The PDK used here is IHP SG13G2 with a modified .lib file: the timing, capacitance and power values were changed, while the .lef, .gds and wire RC files are unchanged. All results below are for the modified .lib, and differ from what the original PDK gives.

===== src/rtl/seq_tx.sv =====
// Serial pattern transmitter: latches PATTERN on START and shifts it out MSB-first,
// with REPS repeated frames and GAP_CYC idle cycles between frames. Optional macro SEQ_TX_PARITY_EN.
module seq_tx #(
  parameter int WIDTH   = 8,
  parameter int LEN_W   = 4,
  parameter int REP_W   = 4,
  parameter int GAP_CYC = 2
) (
  input  logic             CLK,
  input  logic             RST,
  input  logic             START,
  input  logic [WIDTH-1:0] PATTERN,
  input  logic [LEN_W-1:0] LEN,
  input  logic [REP_W-1:0] REPS,
  output logic             OUT,
  output logic             BUSY,
  output logic             DONE
);

  localparam int GW = $clog2(GAP_CYC + 2);

  localparam logic [2:0] S_IDLE   = 3'd0;
  localparam logic [2:0] S_SHIFT  = 3'd1;
  localparam logic [2:0] S_GAP    = 3'd2;
  localparam logic [2:0] S_FINISH = 3'd3;
`ifdef SEQ_TX_PARITY_EN
  localparam logic [2:0] S_PAR    = 3'd4;
`endif

  logic [2:0]       state_q, state_d;
  logic [WIDTH-1:0] pat_q, pat_d, sh_q, sh_d;
  logic [LEN_W-1:0] len_q, len_d, cnt_q, cnt_d;
  logic [REP_W-1:0] rep_q, rep_d;
  logic [GW-1:0]    gap_q, gap_d;
  logic             out_q, out_d;
`ifdef SEQ_TX_PARITY_EN
  logic             par_q, par_d;
`endif

  logic [LEN_W-1:0] lenc, shamt;
  logic [WIDTH-1:0] aligned;
  logic             frame_end;

  // Pattern is stored left-aligned so the first bit to send is always the MSB.
  assign lenc    = (LEN > LEN_W'(WIDTH)) ? LEN_W'(WIDTH) : LEN;
  assign shamt   = LEN_W'(WIDTH) - lenc;
  assign aligned = PATTERN << shamt;

  always_comb begin
    state_d   = state_q;
    pat_d     = pat_q;
    sh_d      = sh_q;
    len_d     = len_q;
    cnt_d     = cnt_q;
    rep_d     = rep_q;
    gap_d     = gap_q;
    out_d     = 1'b0;
    frame_end = 1'b0;
`ifdef SEQ_TX_PARITY_EN
    par_d     = par_q;
`endif
    case (state_q)
      S_IDLE: begin
        if (START && (LEN != '0)) begin
          state_d = S_SHIFT;
          pat_d   = aligned;
          sh_d    = aligned << 1;
          len_d   = lenc;
          cnt_d   = lenc - LEN_W'(1);
          rep_d   = (REPS == '0) ? REP_W'(1) : REPS;
          out_d   = aligned[WIDTH-1];
`ifdef SEQ_TX_PARITY_EN
          par_d   = ^aligned;
`endif
        end
      end
      S_SHIFT: begin
        if (cnt_q != '0) begin
          out_d = sh_q[WIDTH-1];
          sh_d  = sh_q << 1;
          cnt_d = cnt_q - LEN_W'(1);
        end else begin
`ifdef SEQ_TX_PARITY_EN
          state_d = S_PAR;
          out_d   = par_q;
`else
          frame_end = 1'b1;
`endif
        end
      end
`ifdef SEQ_TX_PARITY_EN
      S_PAR: frame_end = 1'b1;
`endif
      S_GAP: begin
        if (gap_q == '0) begin
          state_d = S_SHIFT;
          out_d   = pat_q[WIDTH-1];
          sh_d    = pat_q << 1;
          cnt_d   = len_q - LEN_W'(1);
        end else begin
          gap_d = gap_q - GW'(1);
        end
      end
      S_FINISH: state_d = S_IDLE;
      default:  state_d = S_IDLE;
    endcase

    // rep_q counts frames still owed, including the one just finished.
    if (frame_end) begin
      if (rep_q > REP_W'(1)) begin
        rep_d = rep_q - REP_W'(1);
        if (GAP_CYC > 0) begin
          state_d = S_GAP;
          gap_d   = GW'(GAP_CYC - 1);
        end else begin
          state_d = S_SHIFT;
          out_d   = pat_q[WIDTH-1];
          sh_d    = pat_q << 1;
          cnt_d   = len_q - LEN_W'(1);
        end
      end else begin
        state_d = S_FINISH;
      end
    end
  end

  always_ff @(posedge CLK) begin
    if (RST) begin
      state_q <= S_IDLE;
      pat_q   <= '0;
      sh_q    <= '0;
      len_q   <= '0;
      cnt_q   <= '0;
      rep_q   <= '0;
      gap_q   <= '0;
      out_q   <= 1'b0;
`ifdef SEQ_TX_PARITY_EN
      par_q   <= 1'b0;
`endif
    end else begin
      state_q <= state_d;
      pat_q   <= pat_d;
      sh_q    <= sh_d;
      len_q   <= len_d;
      cnt_q   <= cnt_d;
      rep_q   <= rep_d;
      gap_q   <= gap_d;
      out_q   <= out_d;
`ifdef SEQ_TX_PARITY_EN
      par_q   <= par_d;
`endif
    end
  end

  assign OUT = out_q;
`ifdef SEQ_TX_PARITY_EN
  assign BUSY = (state_q == S_SHIFT) || (state_q == S_GAP) || (state_q == S_PAR);
`else
  assign BUSY = (state_q == S_SHIFT) || (state_q == S_GAP);
`endif
  assign DONE = (state_q == S_FINISH);

endmodule


===== config.mk =====
export PLATFORM = ihp-sg13g2
export DESIGN_NAME = seq_tx
export DESIGN_NICKNAME = d
export VERILOG_FILES = /design/src/rtl/seq_tx.sv
export SDC_FILE = /design/constraint.sdc
export NUM_CORES = 1
export LEC_CHECK = 0
export ABC_CLOCK_PERIOD_IN_PS = 1700
export BUFFER_PORTS_ARGS = -buffer_cell sg13g2_buf_2
export CAP_MARGIN = 10
export CORE_MARGIN = 25
export CORE_UTILIZATION = 35
export DETAILED_ROUTE_END_ITERATION = 8
export LIB_FILES = /design/modified/sg13g2_stdcell_typ_1p20V_25C.lib
export PLACE_DENSITY = 0.62
export SYNTH_ARGS = -nofsm -noshare
export SYNTH_HDL_FRONTEND = slang
export SYNTH_SLANG_ARGS = --single-unit

===== constraint.sdc =====
create_clock -name CLK -period 1.7 [get_ports CLK]
set_input_delay 0.425 -clock CLK [delete_from_list [all_inputs] [get_ports CLK]]
set_output_delay 0.425 -clock CLK [all_outputs]
set_load 0.05 [all_outputs]

===== ihp-sg13g2_excerpts/config.mk =====
# Some lines of ihp-sg13g2/config.mk
# A value set with ?= is a default, which the design's own settings replace.
export DONT_USE_CELLS += \
sg13g2_lgcp_1 \
sg13g2_sighold \
sg13g2_slgcp_1 \
sg13g2_dfrbp_2
export IO_PLACER_V ?= Metal2
export IO_PLACER_H ?= Metal3
export MIN_ROUTING_LAYER    ?= Metal2
export MAX_ROUTING_LAYER    ?= Metal5

===== ihp-sg13g2_excerpts/tech.lef =====
# Some lines of ihp-sg13g2/lef/sg13g2_tech.lef
LAYER Metal1
  TYPE ROUTING ;
  DIRECTION HORIZONTAL ;
  PITCH 0.42 ;
  WIDTH 0.16 ;
END Metal1
LAYER Metal2
  TYPE ROUTING ;
  DIRECTION VERTICAL ;
  PITCH 0.48 ;
  WIDTH 0.20 ;
END Metal2
LAYER Metal3
  TYPE ROUTING ;
  DIRECTION HORIZONTAL ;
  PITCH 0.42 ;
  WIDTH 0.20 ;
END Metal3
LAYER Metal4
  TYPE ROUTING ;
  DIRECTION VERTICAL ;
  PITCH 0.48 ;
  WIDTH 0.20 ;
END Metal4
LAYER Metal5
  TYPE ROUTING ;
  DIRECTION HORIZONTAL ;
  PITCH 0.42 ;
  WIDTH 0.20 ;
END Metal5
# Some lines of ihp-sg13g2/lef/sg13g2_stdcell.lef
SITE CoreSite
  CLASS CORE ;
  SIZE 0.48 BY 3.78 ;
END CoreSite

===== ihp-sg13g2_excerpts/setRC.tcl =====
# Some lines of ihp-sg13g2/setRC.tcl
# Resistance in kohm and capacitance in pF, per um of wire. Final timing uses extracted values instead.
set_layer_rc -layer Metal2 -resistance 2.53519E-03 -capacitance 1.69121E-04
set_layer_rc -layer Metal3 -resistance 1.54329E-03 -capacitance 1.82832E-04
set_layer_rc -layer Metal4 -resistance 6.31424E-04 -capacitance 1.66454E-04
set_layer_rc -layer Metal5 -resistance 6.84051E-04 -capacitance 8.57431E-05
set_wire_rc -signal -resistance 2.07259E-03 -capacitance 1.73072E-04
set_wire_rc -clock -resistance 2.48603E-03 -capacitance 1.44812E-04

===== ihp-sg13g2_excerpts/modified/cells.lib =====
/* modified .lib (not the original values) */
/* An excerpt, not the whole library; the values are the modified ones that the flow read. It holds,
   for a selection of cell families, the type with the most instances after synthesis (run 1). Some
   cells of the worst setup path after layout (run 1) are included. Some of that path's arcs have
   their delay table, with only the index points near the path's slews and loads. The other tables
   are samples, cut to their first index points. Other cells, attributes and tables are omitted. */
/* /design/modified/sg13g2_stdcell_typ_1p20V_25C.lib (modified) */
library (sg13g2_stdcell_typ_1p20V_25C) {
  delay_model : table_lookup;
  capacitive_load_unit (1,pf);
  leakage_power_unit : "1pW";
  time_unit : "1ns";
  voltage_unit : "1V";
  input_threshold_pct_fall : 50;
  input_threshold_pct_rise : 50;
  nom_voltage : 1.2;
  output_threshold_pct_fall : 50;
  output_threshold_pct_rise : 50;
  slew_lower_threshold_pct_fall : 20;
  slew_lower_threshold_pct_rise : 20;
  slew_upper_threshold_pct_fall : 80;
  slew_upper_threshold_pct_rise : 80;
  power_lut_template (POWER_7x7ds1) {
    variable_1 : input_transition_time;
    variable_2 : total_output_net_capacitance;
  }
  lu_table_template (TIMING_DELAY_7x7ds1) {
    variable_1 : input_net_transition;
    variable_2 : total_output_net_capacitance;
  }
  power_lut_template (passive_POWER_7x1ds1) {
    variable_1 : input_transition_time;
  }
  cell (sg13g2_a21oi_1) {
    area : 9.072;
    cell_leakage_power : 187.742;
    pin (Y) {
      direction : "output";
      function : "!((A1*A2)+B1)";
      timing () {
        related_pin : "A1";
        timing_sense : negative_unate;
        timing_type : combinational;
        cell_rise (TIMING_DELAY_7x7ds1) {
          index_1 ("0.0186, 0.0966");
          index_2 ("0.001, 0.0234");
          values ( \
            "0.041281, 0.157259", \
            "0.0639301, 0.185823" \
          );
        }
      }
      internal_power () {
        related_pin : "B1";
        rise_power (POWER_7x7ds1) {
          index_1 ("0.0186, 0.0966, 0.174");
          index_2 ("0.001, 0.0234, 0.039");
          values ( \
            "0.00209454, 0.00251245, 0.00247389", \
            "0.00203902, 0.00228001, 0.00232487", \
            "0.00218285, 0.00220851, 0.00226409" \
          );
        }
      }
    }
    pin (A1) {
      direction : "input";
      capacitance : 0.00400851;
    }
    pin (A2) {
      direction : "input";
      capacitance : 0.00405582;
    }
    pin (B1) {
      direction : "input";
      capacitance : 0.00382813;
    }
  }
  cell (sg13g2_and2_1) {
    area : 9.072;
    cell_leakage_power : 184.397;
    pin (X) {
      direction : "output";
      function : "(A*B)";
      timing () {
        related_pin : "A";
        timing_sense : positive_unate;
        timing_type : combinational;
        cell_rise (TIMING_DELAY_7x7ds1) {
          index_1 ("0.0186, 0.0966, 0.174");
          index_2 ("0.001, 0.0234, 0.039");
          values ( \
            "0.0676235, 0.137784, 0.182361", \
            "0.100457, 0.17161, 0.216109", \
            "0.122003, 0.193999, 0.238729" \
          );
        }
      }
    }
    pin (A) {
      direction : "input";
      capacitance : 0.00333075;
    }
    pin (B) {
      direction : "input";
      capacitance : 0.00332232;
    }
  }
  cell (sg13g2_buf_2) {
    area : 9.072;
    pin (X) {
      direction : "output";
      function : "A";
      timing () {
        related_pin : "A";
        timing_sense : positive_unate;
        timing_type : combinational;
        cell_rise (TIMING_DELAY_7x7ds1) {
          index_1 ("0.0186, 0.0966, 0.174");
          index_2 ("0.0468, 0.078, 0.1296");
          values ( \
            "0.161539, 0.217558, 0.309655", \
            "0.210845, 0.266803, 0.358836", \
            "0.243749, 0.299793, 0.39194" \
          );
        }
      }
    }
    pin (A) {
      direction : "input";
      capacitance : 0.00251449;
    }
  }
  cell (sg13g2_buf_8) {
    area : 23.5872;
    cell_leakage_power : 1191.43;
    pin (X) {
      direction : "output";
      function : "A";
    }
    pin (A) {
      direction : "input";
      capacitance : 0.00822315;
    }
  }
  cell (sg13g2_dfrbpq_1) {
    area : 48.9888;
    cell_leakage_power : 954.665;
    pin (Q) {
      direction : "output";
      function : "IQ";
      timing () {
        related_pin : "CLK";
        timing_sense : non_unate;
        timing_type : rising_edge;
        cell_rise (TIMING_DELAY_7x7ds1) {
          index_1 ("0.0186, 0.0966");
          index_2 ("0.001, 0.0234, 0.039, 0.0648");
          values ( \
            "0.154749, 0.21934, 0.262223, 0.333375", \
            "0.191944, 0.257105, 0.300103, 0.3709" \
          );
        }
      }
    }
    pin (CLK) {
      direction : "input";
      capacitance : 0.0026035;
      internal_power () {
        rise_power (passive_POWER_7x1ds1) {
          index_1 ("0.0186, 0.0966, 0.174");
          values ( \
            "0.00817463, 0.00788877, 0.00790831" \
          );
        }
      }
    }
    pin (D) {
      direction : "input";
      capacitance : 0.00133444;
    }
    pin (RESET_B) {
      direction : "input";
      capacitance : 0.00478146;
    }
    ff (IQ,IQN) {
      clear : "RESET_B'";
      clocked_on : "CLK";
      next_state : "D";
    }
  }
  cell (sg13g2_inv_1) {
    area : 5.4432;
    cell_leakage_power : 83.7943;
    pin (Y) {
      direction : "output";
      function : "!(A)";
      timing () {
        related_pin : "A";
        timing_sense : negative_unate;
        timing_type : combinational;
        cell_rise (TIMING_DELAY_7x7ds1) {
          index_1 ("0.0186, 0.0966, 0.174");
          index_2 ("0.001, 0.0234");
          values ( \
            "0.0197421, 0.081501", \
            "0.0382401, 0.122284", \
            "0.0474809, 0.154589" \
          );
        }
      }
    }
    pin (A) {
      direction : "input";
      capacitance : 0.00324022;
    }
  }
  cell (sg13g2_mux2_1) {
    area : 18.144;
    cell_leakage_power : 463.117;
    pin (X) {
      direction : "output";
      function : "(!S*A0)+(S*A1)";
      timing () {
        related_pin : "A0";
        timing_sense : positive_unate;
        timing_type : combinational;
        cell_rise (TIMING_DELAY_7x7ds1) {
          index_1 ("0.0186, 0.0966");
          index_2 ("0.001, 0.0234");
          values ( \
            "0.0816506, 0.154637", \
            "0.118354, 0.191684" \
          );
        }
      }
    }
    pin (A0) {
      direction : "input";
      capacitance : 0.00386496;
    }
    pin (A1) {
      direction : "input";
      capacitance : 0.00400961;
    }
    pin (S) {
      direction : "input";
      capacitance : 0.00701993;
    }
  }
  cell (sg13g2_nand2_1) {
    area : 7.2576;
    cell_leakage_power : 105.619;
    pin (Y) {
      direction : "output";
      function : "!(A*B)";
      timing () {
        related_pin : "A";
        timing_sense : negative_unate;
        timing_type : combinational;
        cell_rise (TIMING_DELAY_7x7ds1) {
          index_1 ("0.0186, 0.0966");
          index_2 ("0.001, 0.0234, 0.039");
          values ( \
            "0.0272616, 0.104232, 0.156115", \
            "0.0524467, 0.155416, 0.209149" \
          );
        }
      }
    }
    pin (A) {
      direction : "input";
      capacitance : 0.00395372;
    }
    pin (B) {
      direction : "input";
      capacitance : 0.00408002;
    }
  }
  cell (sg13g2_nor2_1) {
    area : 7.2576;
    cell_leakage_power : 212.284;
    pin (Y) {
      direction : "output";
      function : "!(A+B)";
    }
    pin (A) {
      direction : "input";
      capacitance : 0.00328393;
    }
    pin (B) {
      direction : "input";
      capacitance : 0.00315258;
    }
  }
  cell (sg13g2_nor2_2) {
    area : 10.8864;
    pin (Y) {
      direction : "output";
      function : "!(A+B)";
      timing () {
        related_pin : "A";
        timing_sense : negative_unate;
        timing_type : combinational;
        cell_fall (TIMING_DELAY_7x7ds1) {
          index_1 ("0.0966, 0.174");
          index_2 ("0.001, 0.0234, 0.039");
          values ( \
            "0.0479121, 0.0901267, 0.111416", \
            "0.0618271, 0.117392, 0.144141" \
          );
        }
      }
    }
    pin (A) {
      direction : "input";
      capacitance : 0.00626759;
    }
    pin (B) {
      direction : "input";
      capacitance : 0.00605267;
    }
  }
  cell (sg13g2_o21ai_1) {
    area : 9.072;
    cell_leakage_power : 229.218;
    pin (Y) {
      direction : "output";
      function : "!((A1+A2)*B1)";
      timing () {
        related_pin : "A1";
        timing_sense : negative_unate;
        timing_type : combinational;
        cell_rise (TIMING_DELAY_7x7ds1) {
          index_1 ("0.0186, 0.0966, 0.174");
          index_2 ("0.001, 0.0234, 0.039");
          values ( \
            "0.0601573, 0.201264, 0.297886", \
            "0.0858135, 0.230429, 0.327305", \
            "0.102496, 0.255389, 0.352619" \
          );
        }
      }
      internal_power () {
        related_pin : "B1";
        rise_power (POWER_7x7ds1) {
          index_1 ("0.0186, 0.0966, 0.174");
          index_2 ("0.001, 0.0234, 0.039");
          values ( \
            "0.00229577, 0.00299195, 0.00298162", \
            "0.00208786, 0.002672, 0.00272482", \
            "0.00228886, 0.0024759, 0.00266074" \
          );
        }
      }
    }
    pin (A1) {
      direction : "input";
      capacitance : 0.00330412;
    }
    pin (A2) {
      direction : "input";
      capacitance : 0.00327379;
    }
    pin (B1) {
      direction : "input";
      capacitance : 0.00314544;
    }
  }
  cell (sg13g2_or2_1) {
    area : 9.072;
    cell_leakage_power : 267.705;
    pin (X) {
      direction : "output";
      function : "(A+B)";
      timing () {
        related_pin : "A";
        timing_sense : positive_unate;
        timing_type : combinational;
        cell_rise (TIMING_DELAY_7x7ds1) {
          index_1 ("0.0186, 0.0966");
          index_2 ("0.001, 0.0234");
          values ( \
            "0.057494, 0.124788", \
            "0.095401, 0.163229" \
          );
        }
      }
    }
    pin (A) {
      direction : "input";
      capacitance : 0.00234531;
    }
    pin (B) {
      direction : "input";
      capacitance : 0.00218226;
    }
  }
  cell (sg13g2_tiehi) {
    area : 7.2576;
    cell_leakage_power : 158.52;
    pin (L_HI) {
      direction : "output";
      function : "1";
    }
  }
  cell (sg13g2_xnor2_1) {
    area : 14.5152;
    cell_leakage_power : 405.115;
    pin (Y) {
      direction : "output";
      function : "!(A^B)";
      timing () {
        related_pin : "A";
        timing_sense : non_unate;
        timing_type : combinational;
        cell_rise (TIMING_DELAY_7x7ds1) {
          index_1 ("0.0186, 0.0966, 0.174");
          index_2 ("0.001, 0.0234, 0.039");
          values ( \
            "0.070171, 0.240475, 0.356488", \
            "0.1057, 0.281972, 0.398454", \
            "0.127771, 0.317813, 0.435301" \
          );
        }
      }
    }
    pin (A) {
      direction : "input";
      capacitance : 0.00747698;
    }
    pin (B) {
      direction : "input";
      capacitance : 0.00676745;
    }
  }
}

# results with the modified .lib
-- The excerpt's cells in the synthesized netlist (run 1)
- instances and area (cell type ; count ; total area (um^2)):
    dfrbpq_1 ; 32 ; 1567.6
    nor2_1 ; 25 ; 181.4
    a21oi_1 ; 24 ; 217.7
    o21ai_1 ; 22 ; 199.6
    nand2_1 ; 21 ; 152.4
    mux2_1 ; 10 ; 181.4
    inv_1 ; 9 ; 49.0
    and2_1 ; 7 ; 63.5
    buf_8 ; 6 ; 141.5
    buf_2 ; 4 ; 36.3
    or2_1 ; 4 ; 36.3
    xnor2_1 ; 1 ; 14.5
    nor2_2 ; 1 ; 10.9
    tiehi ; 1 ; 7.3
    types not in the excerpt (20) ; 87 ; 990.4
    all cells ; 254 ; 3849.9

-- Slew, load and delay along the final worst setup path (run 1)
Extracted parasitics: loads include the wires, and delays are computed at the effective capacitance, not at the whole load.
- path type: reg-to-output
- clock arrival at the launching flip-flop: 0.2945 ns
- arcs (cell type ; timing arc ; edges ; wire delay to the input (ns) ; input transition (ns) ; fanout ; output load (pF) ; arc delay (ns) ; output arrival (ns)):
    dfrbpq_1 ; CLK -> Q ; rise -> rise ; 0.0000 ; 0.0511 ; 6 ; 0.0308 ; 0.2551 ; 0.5496
    nor2b_2 ; B_N -> Y ; rise -> rise ; 0.0006 ; 0.1292 ; 6 ; 0.0301 ; 0.2089 ; 0.7590
    nor2_2 ; A -> Y ; rise -> fall ; 0.0006 ; 0.1408 ; 4 ; 0.0204 ; 0.0990 ; 0.8586
    inv_1 ; A -> Y ; fall -> rise ; 0.0001 ; 0.0659 ; 3 ; 0.0163 ; 0.0823 ; 0.9410
    buf_2 ; A -> X ; rise -> rise ; 0.0001 ; 0.0769 ; 1 ; 0.0536 ; 0.2099 ; 1.1509
- arrival time: 1.1518 ns
- data required time: 1.2750 ns
- slack: 0.1232 ns

# results with the modified .lib
==> results of run 1 <==
routing by layer:
metal / up-vias / GRT usage (%) / wire length [µm]
Metal5: - / 0 / 0
Metal1: 1075 / - / -
Metal2: 889 / 11.7 / 4290
Metal3: 26 / 7.75 / 3670
Metal4: 0 / 0 / 169
power breakdown:
part / internal (W) / switching [W]
Sequential: 0.000890 / 0.0000780
Combinational: 0.000288 / 0.000406
Clock: 0.000179 / 0.000173
Total: 0.00136 / 0.000657
flip-flops by register name (all words and copies together) (netlist names):
register	flops
pat_q	8
sh_q	7
cnt_q	4
len_q	4
rep_q	4
gap_q	2
state_q	2
OUT	1
cell families (layout without fill, tap and decap cells):
kind of cell / count (synthesis) / count (layout) / synth area share, %
simple gates: 111 / 111 / 26.0
compound gates: 71 / 71 / 19.3
flops: 32 / 32 / 40.7
buf+inv: 26 / 81 / 7.40
mux: 11 / 11 / 5.70
xor+xnor: 2 / 2 / 0.754
other cells: 1 / 32 / 0.189
cell usage in the layout, fill, tap and decap left out, types with 12 or more instances in the layout:
cell type  synthesis  final
dfrbpq_1          32     31
a21oi_1           24     24
tiehi              1     32
nand2_1           21     21
o21ai_1           22     22
a221oi_1          12     12
nand3_1           16     16
buf_2              4     24
nor2_1            25     25
buf_1              6     36
worst min path at each step:
stage / start / to / slack [ns] / cells past startpoint
6_report: gap_q[1] / gap_q[1] / 0.31 / 2
5_1_grt: RST / gap_q[0] / 0.32 / 2
4_1_cts: pat_q[3] / pat_q[3] / 0.32 / 2
3_5_place_dp: pat_q[3] / pat_q[3] / 0.30 / 2
3_3_place_gp: pat_q[3] / pat_q[3] / 0.30 / 2
2_1_floorplan: gap_q[1] / gap_q[1] / 0.28 / 2
per-stage QoR:
| step | hold slack, ns | TNS, ns | total power (W) | utilization (%) |
|---|---|---|---|---|
| after global routing | 0.318 | 0 | 0.00214 | 42.4 |
| after floorplan | 0.282 | 0 | 0.00148 | - |
| final | 0.314 | 0 | 0.00202 | 42.4 |
| after global placement | 0.299 | 0 | 0.00165 | 40.7 |
| after CTS | 0.317 | 0 | 0.00202 | 42.0 |
| after detailed placement | 0.304 | -0.0305 | 0.00166 | 40.7 |
cell type report:
class	count	area (µm²)	share of cell area (%)
Timing Repair Buffer	63	541	12.0
Sequential cell	32	1570	34.8
Inverter	9	49.0	1.09
Clock buffer	9	131	2.90
Multi-Input combinational cell	195	1990	44.1
Tie cell	32	232	5.15
worst max-delay path: cells and delay by family, from the launching register on:
family,cells,cell delay (ns)
and+or+nand+nor,2,0.31
buffers and inverters,2,0.29
DFF,1,0.26
repair_timing:
| item | 4_1_cts | 5_1_grt |
|---|---|---|
| resized for setup | 0 | 2 |
| setup buffers | 0 | 6 |
| endpoints found under the setup margin | 0 | 3 |
| endpoints found under the hold margin | 0 | 0 |
==> impl_metrics.tcl, run 1 <==
set metrics [dict create \
    overflow 0 \
    fin_ws_ns 0.123 \
    clkSinkCount 32 \
    worst_pin_slew_ns 0.299 \
    worst-path-max-fanout 6 \
    grt_antenna_before_repair 0 \
    slew_violations 0 \
    yosysMostFrequentCell "dfrbpq_1" \
    nets 361 \
    finalClockSkew_ns 0.00560 \
    fmax_mhz 634 \
    hpwl_mm 6.52 \
    clkLatencyLatePin_ns 0.29 \
    syn-instance-count 254 \
    path_cells "nor2b_2 -> nor2_2 -> inv_1 -> buf_2" \
    drc 0 \
    ant_nets 0 \
    outcome "finished, final reports clean" \
    drive_gt1_share_pct 13.2 \
    final_cells 340 \
    rr_worst_depth 6 \
    wl_per_cell_um 23.9 \
    final_hold_viol_count 0 \
    die_w_um 155 \
    clkTransAtPathRegs_ns 0.05 \
    r2r-start "state_q[0]" \
    yosysTopAreaCell "dfrbpq_1" \
    ys_seq_elements 32 \
    fillCellCount 704 \
    r2r_setup_slack_ns 0.20 \
    grt_max_degree 9 \
    syn_area_per_cell_um2 15.2 \
    post-place-ws_ns -0.0181 \
    critical_path_class "flop to output pin" \
    num_rows 27 \
    io-pin-count 22 \
    cp-start-kind "flop" \
    post-route-period-util_pct 92.8 \
    root_buffer "buf_4" \
    max-cap-violations 0 \
    leakagePower_nw 1020 \
    hold_buffers 0 \
    endpoint_kind "output pin" \
    yosysWarnings 1 \
    num_tap_cells 0 \
    ys_top_cells_by_area "dfrbpq_1, a21oi_1, o21ai_1" \
    reg2reg_to "len_q[0]" \
    drt_iter0_markers 84 \
    critPathArrivalTime_ns 1.15 \
    synthFlopType "dfrbpq_1" \
    crit_required_ns 1.27 \
    final_area_mm2 0.00451 \
    synth_top_cell_area_share_pct 40.7 \
    ir_worst_vdd_v 0.00450 \
    cts.path.max_buffers 2 \
    crit_end "BUSY" \
    first_pass_iters 4 \
    yosysSeqAreaShare_pct 40.7 \
    dp.cells 325 \
    core-area_mm2 0.0106 \
    rsz0062_at_grt "false" \
    fp.dieH_um 155 \
    netlist_top_cells_count "dfrbpq_1, nor2_1, a21oi_1, o21ai_1, nand2_1" \
    initial_core_util_pct 36.2 \
    grt_usage_pct 4.76 \
    fin_crit_ns 1.58 \
    syn-cell-area_mm2 0.00385 \
    hold_path_class "flop to flop" \
    yosysUniqueCellTypes 34 \
    maxSlewHeadroom_pct 88.1 \
    first_global_vias 1991 \
    vias_per_cell 5.85 \
    power.density_mw_per_mm2 447 \
    cts-htree-levels 3 \
    dr_total_vias 1990 \
    grt_pass1_wl_mm 12.7 \
    port_buffers 21 \
    gp_congestion 0.508 \
    critPathLaunch "state_q[0]" \
    antenna_cells 0 \
    area_growth_pct 17.2 \
    die_area_mm2 0.0240 \
    max_stage_delay_ns 0.26 \
    cts_tree "done" \
    cp_slowest_cell "dfrbpq_1" \
    numCtsBuffers 9 \
    drv_fanout 0 \
    placed_area_mm2 0.00433 \
    routed_wl_mm 8.13 \
    finalSetupViolCount 0 \
]
(Power assumes the default switching activity.)
==> run 2: changes to the inputs <==
--- a/config.mk
+++ b/config.mk
@@ -10,6 +10,7 @@
 export CAP_MARGIN = 10
 export CORE_MARGIN = 25
 export CORE_UTILIZATION = 35
+export CTS_BUF_LIST = sg13g2_buf_8
 export DETAILED_ROUTE_END_ITERATION = 8
 export LIB_FILES = /design/modified/sg13g2_stdcell_typ_1p20V_25C.lib
 export PLACE_DENSITY = 0.62
# results with the modified .lib
==> impl_metrics.tcl, run 2 (same netlist as run 1, synthesis figures left out) <==
set metrics [dict create \
    numCtsBuffers 9 \
    drv_fanout 0 \
    slew_violations 0 \
    die_w_um 155 \
    cts_setup_buffers 0 \
    drc 0 \
    register_area_mm2 0.00157 \
    largest_reg_flops 8 \
    layout_common_cells "dfrbpq_1, tiehi, buf_1" \
    clkLatencyLatePin_ns 0.22 \
    die_area_mm2 0.0240 \
    hold_slack_ns 0.311 \
    fp.dieH_um 155 \
    ant_nets 0 \
    post_cts_resized 0 \
    max-cap-violations 0 \
    largest-register "pat_q" \
    multiInputGateArea_mm2 0.00200 \
    switching_share_pct 30.8 \
    root_buffer "buf_8" \
    core-area_mm2 0.0106 \
    finalClockSkew_ns 0.00243 \
    placed_area_mm2 0.00433 \
    nets 355 \
    wl_per_cell_um 24.2 \
    worst_pin_slew_ns 0.277 \
    grt_max_degree 9 \
    vias_per_cell 5.90 \
    num_tap_cells 0 \
    hold_path_class "flop to flop" \
    maxSlewHeadroom_pct 89.0 \
    initial_core_util_pct 36.2 \
    internal_power_w 0.00153 \
    antenna_cells 0 \
    topRoutingLayerUsed "Metal4" \
    seqPwrFrac_pct 43.8 \
    dr_total_vias 1970 \
    fillCellCount 699 \
    outcome "finished, final reports clean" \
    fin_crit_ns 1.60 \
    cp-start-kind "flop" \
    hpwl_mm 6.52 \
    final_area_mm2 0.00456 \
    power.density_mw_per_mm2 487 \
    first_global_vias 1994 \
    clkSinkCount 32 \
    crit_required_ns 1.27 \
    finalSetupViolCount 0 \
    reg_top3 "pat_q x8, sh_q x7" \
    metal2_length_mm 4.26 \
    clkTransAtPathRegs_ns 0.03 \
    routed_wl_mm 8.09 \
    cts_tree "done" \
    critical_path_class "flop to output pin" \
    clkPwrFrac_pct 25.4 \
    gp_congestion 0.508 \
    drt_iter0_markers 69 \
    final_hold_viol_count 0 \
    io-pin-count 22 \
    port_buffers 21 \
    hold_buffers 0 \
    grt_antenna_before_repair 0 \
    worst-path-max-fanout 8 \
    rsz0062_at_grt "false" \
    overflow 0 \
    fmax_mhz 627 \
    wl_metal4_um 175 \
    area_growth_pct 18.3 \
    first_pass_iters 4 \
    wl_metal3_mm 3.65 \
    drive_gt1_share_pct 13.5 \
    r2r_setup_slack_ns 0.21 \
    grt_pass1_wl_mm 12.8 \
    combPwrFrac_pct 30.9 \
    ir_worst_vdd_v 0.00309 \
    critPathArrivalTime_ns 1.17 \
    netSwitchingPower_w 0.000684 \
    leakagePower_nw 1020 \
    endpoint_kind "output pin" \
    cts-htree-levels 3 \
    cts.path.max_buffers 2 \
    post-route-period-util_pct 93.8 \
    grt_usage_pct 4.81 \
    num_rows 27 \
]
-- run 2: cell types whose count changed in the layout (fill, tap and decap cells not counted) --
cell,before,now
buf_1,36,30
buf_4,10,1
buf_8,2,11
dfrbpq_1,31,32
dfrbpq_2,1,0
nor3_1,10,9
nor3_2,1,2
-- run 2: final timing paths --
check / startpoint / endpoint / depth (start not counted)
worst max-delay path: state_q[1] / BUSY / 4
worst min-delay path: len_q[1] / len_q[1] / 2
worst max register to register: state_q[0] / pat_q[2] / 6
worst min register to register: len_q[1] / len_q[1] / 2
-- run 2: final cells by class --
type / count / share of cell area, %
repair buffers: 57 / 10.9
tie cells: 32 / 5.10
inverters: 9 / 1.08
multi-input cells: 195 / 43.8
flip-flops and latches: 32 / 34.4
clock buffers: 9 / 4.66
-- run 2: per-stage QoR --
| stage | util, % | std cells | setup slack, ns | setup TNS, ns | total power, W |
|---|---|---|---|---|---|
| 6_report | 42.9 | 334 | 0.105 | 0 | 0.00222 |
| 5_1_grt | 42.9 | 334 | 0.00597 | 0 | 0.00236 |
| 4_1_cts | 42.7 | 334 | 0.0919 | 0 | 0.00223 |
| 3_5_place_dp | 40.7 | 325 | -0.0181 | -0.0305 | 0.00166 |
| 3_3_place_gp | 40.7 | 325 | 0.00572 | 0 | 0.00165 |
| 2_1_floorplan | - | 285 | 0.180 | 0 | 0.00148 |
-- run 2: layer usage --
layer,vias up,track usage [%]
Metal1,1065,-
Metal2,871,11.7
Metal3,34,7.99
Metal4,0,0
Metal5,-,0
-- run 2: worst max-delay path, stage by stage (launching register included) --
cell      delay, ns
dfrbpq_1       0.29
nor2b_2        0.26
nor2_2         0.10
inv_1          0.09
buf_2          0.21
-- run 2: power groups by stage --
stage | registers (W) | clock network [W] | logic [W]
floorplan | 0.000956 | 0 | 0.000528
global placement | 0.000980 | 0 | 0.000671
detailed placement | 0.000981 | 0 | 0.000677
CTS | 0.000972 | 0.000582 | 0.000680
global route | 0.000983 | 0.000620 | 0.000754
finish | 0.000972 | 0.000563 | 0.000685
==> run 3: changes to the inputs <==
--- a/config.mk
+++ b/config.mk
@@ -5,6 +5,7 @@
 export SDC_FILE = /design/constraint.sdc
 export NUM_CORES = 1
 export LEC_CHECK = 0
+export ABC_AREA = 1
 export ABC_CLOCK_PERIOD_IN_PS = 1700
 export BUFFER_PORTS_ARGS = -buffer_cell sg13g2_buf_2
 export CAP_MARGIN = 10
# results with the modified .lib
==> impl_metrics.tcl, run 3 <==
set metrics [dict create \
    outcome "finished, final reports clean" \
    syn-cell-area_mm2 0.00367 \
    max_stage_delay_ns 0.24 \
    crit_required_ns 1.27 \
    core-area_mm2 0.0100 \
    syn_area_per_cell_um2 13.2 \
    synth_top_cell_area_share_pct 42.7 \
    port_buffers 21 \
    post_cts_resized 0 \
    path_cells "inv_2 -> nor2_1 -> nor2_2 -> inv_4 -> buf_2" \
    finalClockSkew_ns 0.00443 \
    ir_worst_vdd_v 0.00312 \
    endpoint_kind "output pin" \
    largest_reg_flops 8 \
    hold_slack_ns 0.294 \
    hold_path_class "flop to flop" \
    reg_top3 "pat_q x8, sh_q x7" \
    final_common_cell "nor2_1" \
    ys_top_cells_by_area "dfrbpq_1, nor2_1, a21oi_1" \
    fin_crit_ns 1.60 \
    final_hold_viol_count 0 \
    placed_area_mm2 0.00415 \
    drt_iter0_markers 114 \
    reg2reg_to "cnt_q[3]" \
    rsz0062_at_grt "false" \
    first_pass_iters 4 \
    wl_per_cell_um 20.7 \
    fp.dieH_um 152 \
    r2r_setup_slack_ns 0.37 \
    routed_wl_mm 7.19 \
    cp-start-kind "flop" \
    holdPathStages 2 \
    yosysWarnings 1 \
    grt_antenna_before_repair 0 \
    die_area_mm2 0.0232 \
    fillCellCount 658 \
    fmax_mhz 625 \
    register_area_mm2 0.00157 \
    hold_path_end "pat_q[0]" \
    yosysTopAreaCell "dfrbpq_1" \
    netlist_top_cells_count "nor2_1, dfrbpq_1, a21oi_1, o21ai_1, inv_1" \
    crit_buf_inv 3 \
    r2r-start "state_q[1]" \
    cts_setup_buffers 0 \
    clkTransAtPathRegs_ns 0.03 \
    critical_path_class "flop to output pin" \
    worst_pin_slew_ns 0.263 \
    overflow 0 \
    yosysUniqueCellTypes 26 \
    largest-register "pat_q" \
    root_buffer "buf_8" \
    hpwl_mm 5.86 \
    critPathArrivalTime_ns 1.18 \
    layout_common_cells "nor2_1, dfrbpq_1, tiehi" \
    io-pin-count 22 \
    synthFlopType "dfrbpq_1" \
    dr_total_vias 1936 \
    p_total_w 0.00188 \
    finalSetupViolCount 0 \
    area_growth_pct 18.7 \
    num_tap_cells 0 \
    finalSetupTns_ns 0 \
    drc 0 \
    yosysSeqAreaShare_pct 42.7 \
    cts.path.max_buffers 2 \
    die_w_um 152 \
    final_area_mm2 0.00436 \
    grt_max_degree 9 \
    path_delay_family "simple AND/OR/NAND/NOR gates" \
    vias_per_cell 5.58 \
    cts_tree "done" \
    drv_fanout 0 \
    antenna_cells 0 \
    clkLatencyLatePin_ns 0.22 \
    ys_seq_elements 32 \
    leakagePower_nw 951 \
    cp_slowest_cell "dfrbpq_1" \
    rr_worst_depth 8 \
    clkSinkCount 32 \
    grt_usage_pct 4.44 \
    nets 368 \
    maxSlewHeadroom_pct 89.5 \
    syn-instance-count 279 \
    initial_core_util_pct 36.7 \
    post-route-period-util_pct 94.1 \
    num_rows 26 \
    power.density_mw_per_mm2 432 \
    cts-htree-levels 3 \
    grt_pass1_wl_mm 11.8 \
    worstHoldStart "pat_q[0]" \
    drive_gt1_share_pct 15.6 \
    slew_violations 0 \
    hold_buffers 0 \
    max-cap-violations 0 \
    yosysMostFrequentCell "nor2_1" \
    first_global_vias 2016 \
    ant_nets 0 \
    numCtsBuffers 9 \
    gp_congestion 0.474 \
    multiInputGateArea_mm2 0.00185 \
    worst-path-max-fanout 7 \
]
## run 3: cell count changes after synthesis, sizes merged, moves of 12 or more
cell / before / now
nand3: 16 / 2
inv: 9 / 29
nor2: 26 / 75
a221oi: 12 / 0
## run 3: worst max path at each step
| stage | startpoint | slack (ns) | end | depth (start not counted) |
|---|---|---|---|---|
| 2_1_floorplan | LEN[0] | 0.43 | cnt_q[0] | 8 |
| 3_3_place_gp | LEN[3] | 0.11 | sh_q[2] | 9 |
| 3_5_place_dp | LEN[3] | 0.07 | sh_q[2] | 9 |
| 4_1_cts | state_q[1] | 0.1 | BUSY | 5 |
| 5_1_grt | state_q[1] | 0.02 | BUSY | 5 |
| 6_report | state_q[1] | 0.1 | BUSY | 5 |
## run 3: report_power, final
group	internal, W	total (W)	switching (W)
clock	0.000359	0.000567	0.000207
combinational	0.000170	0.000426	0.000256
sequential	0.000845	0.000892	0.0000471
## run 3: cells by family (layout without fill, tap and decap cells)
family,after synthesis,count (layout),share of synthesized area [%]
flip-flops,32,32,42.7
other,1,32,0.198
AO/OA/AOI/OAI,66,66,16.7
AND/OR/NAND/NOR,141,141,32.3
XOR/XNOR,3,3,1.19
buffers and inverters,36,73,6.87
## run 3: stage by stage
step / worst slack [ns] / cells / utilization (%)
detailed placement: 0.0749 / 338 / 41.5
floorplan: 0.427 / 310 / -
global placement: 0.107 / 338 / 41.5
global route: 0.0202 / 347 / 43.6
finish: 0.0995 / 347 / 43.6
CTS: 0.0971 / 347 / 43.6
## run 3: per-layer routing
layer	part of all wire [%]	GRT usage, %	vias to the layer above	wire (µm)
Metal1	-	-	1051	-
Metal2	51	11.0	859	3690
Metal3	47	7.17	26	3360
Metal4	1.9	0	0	136
Metal5	0	0	-	0
## run 3: cell type report
type                            instances  area share [%]
Inverter                               29            4.12
Timing Repair Buffer                   35            7.41
Tie cell                               32            5.33
Multi-Input combinational cell        210            42.3
Clock buffer                            9            4.87
Sequential cell                        32            36.0
## run 3: tightest hold or removal path, delay by kind of cell, from the launching register on
family / cells / cell delay [ns]
compound gates: 1 / 0.05
buf+inv: 1 / 0.04
flops: 1 / 0.18
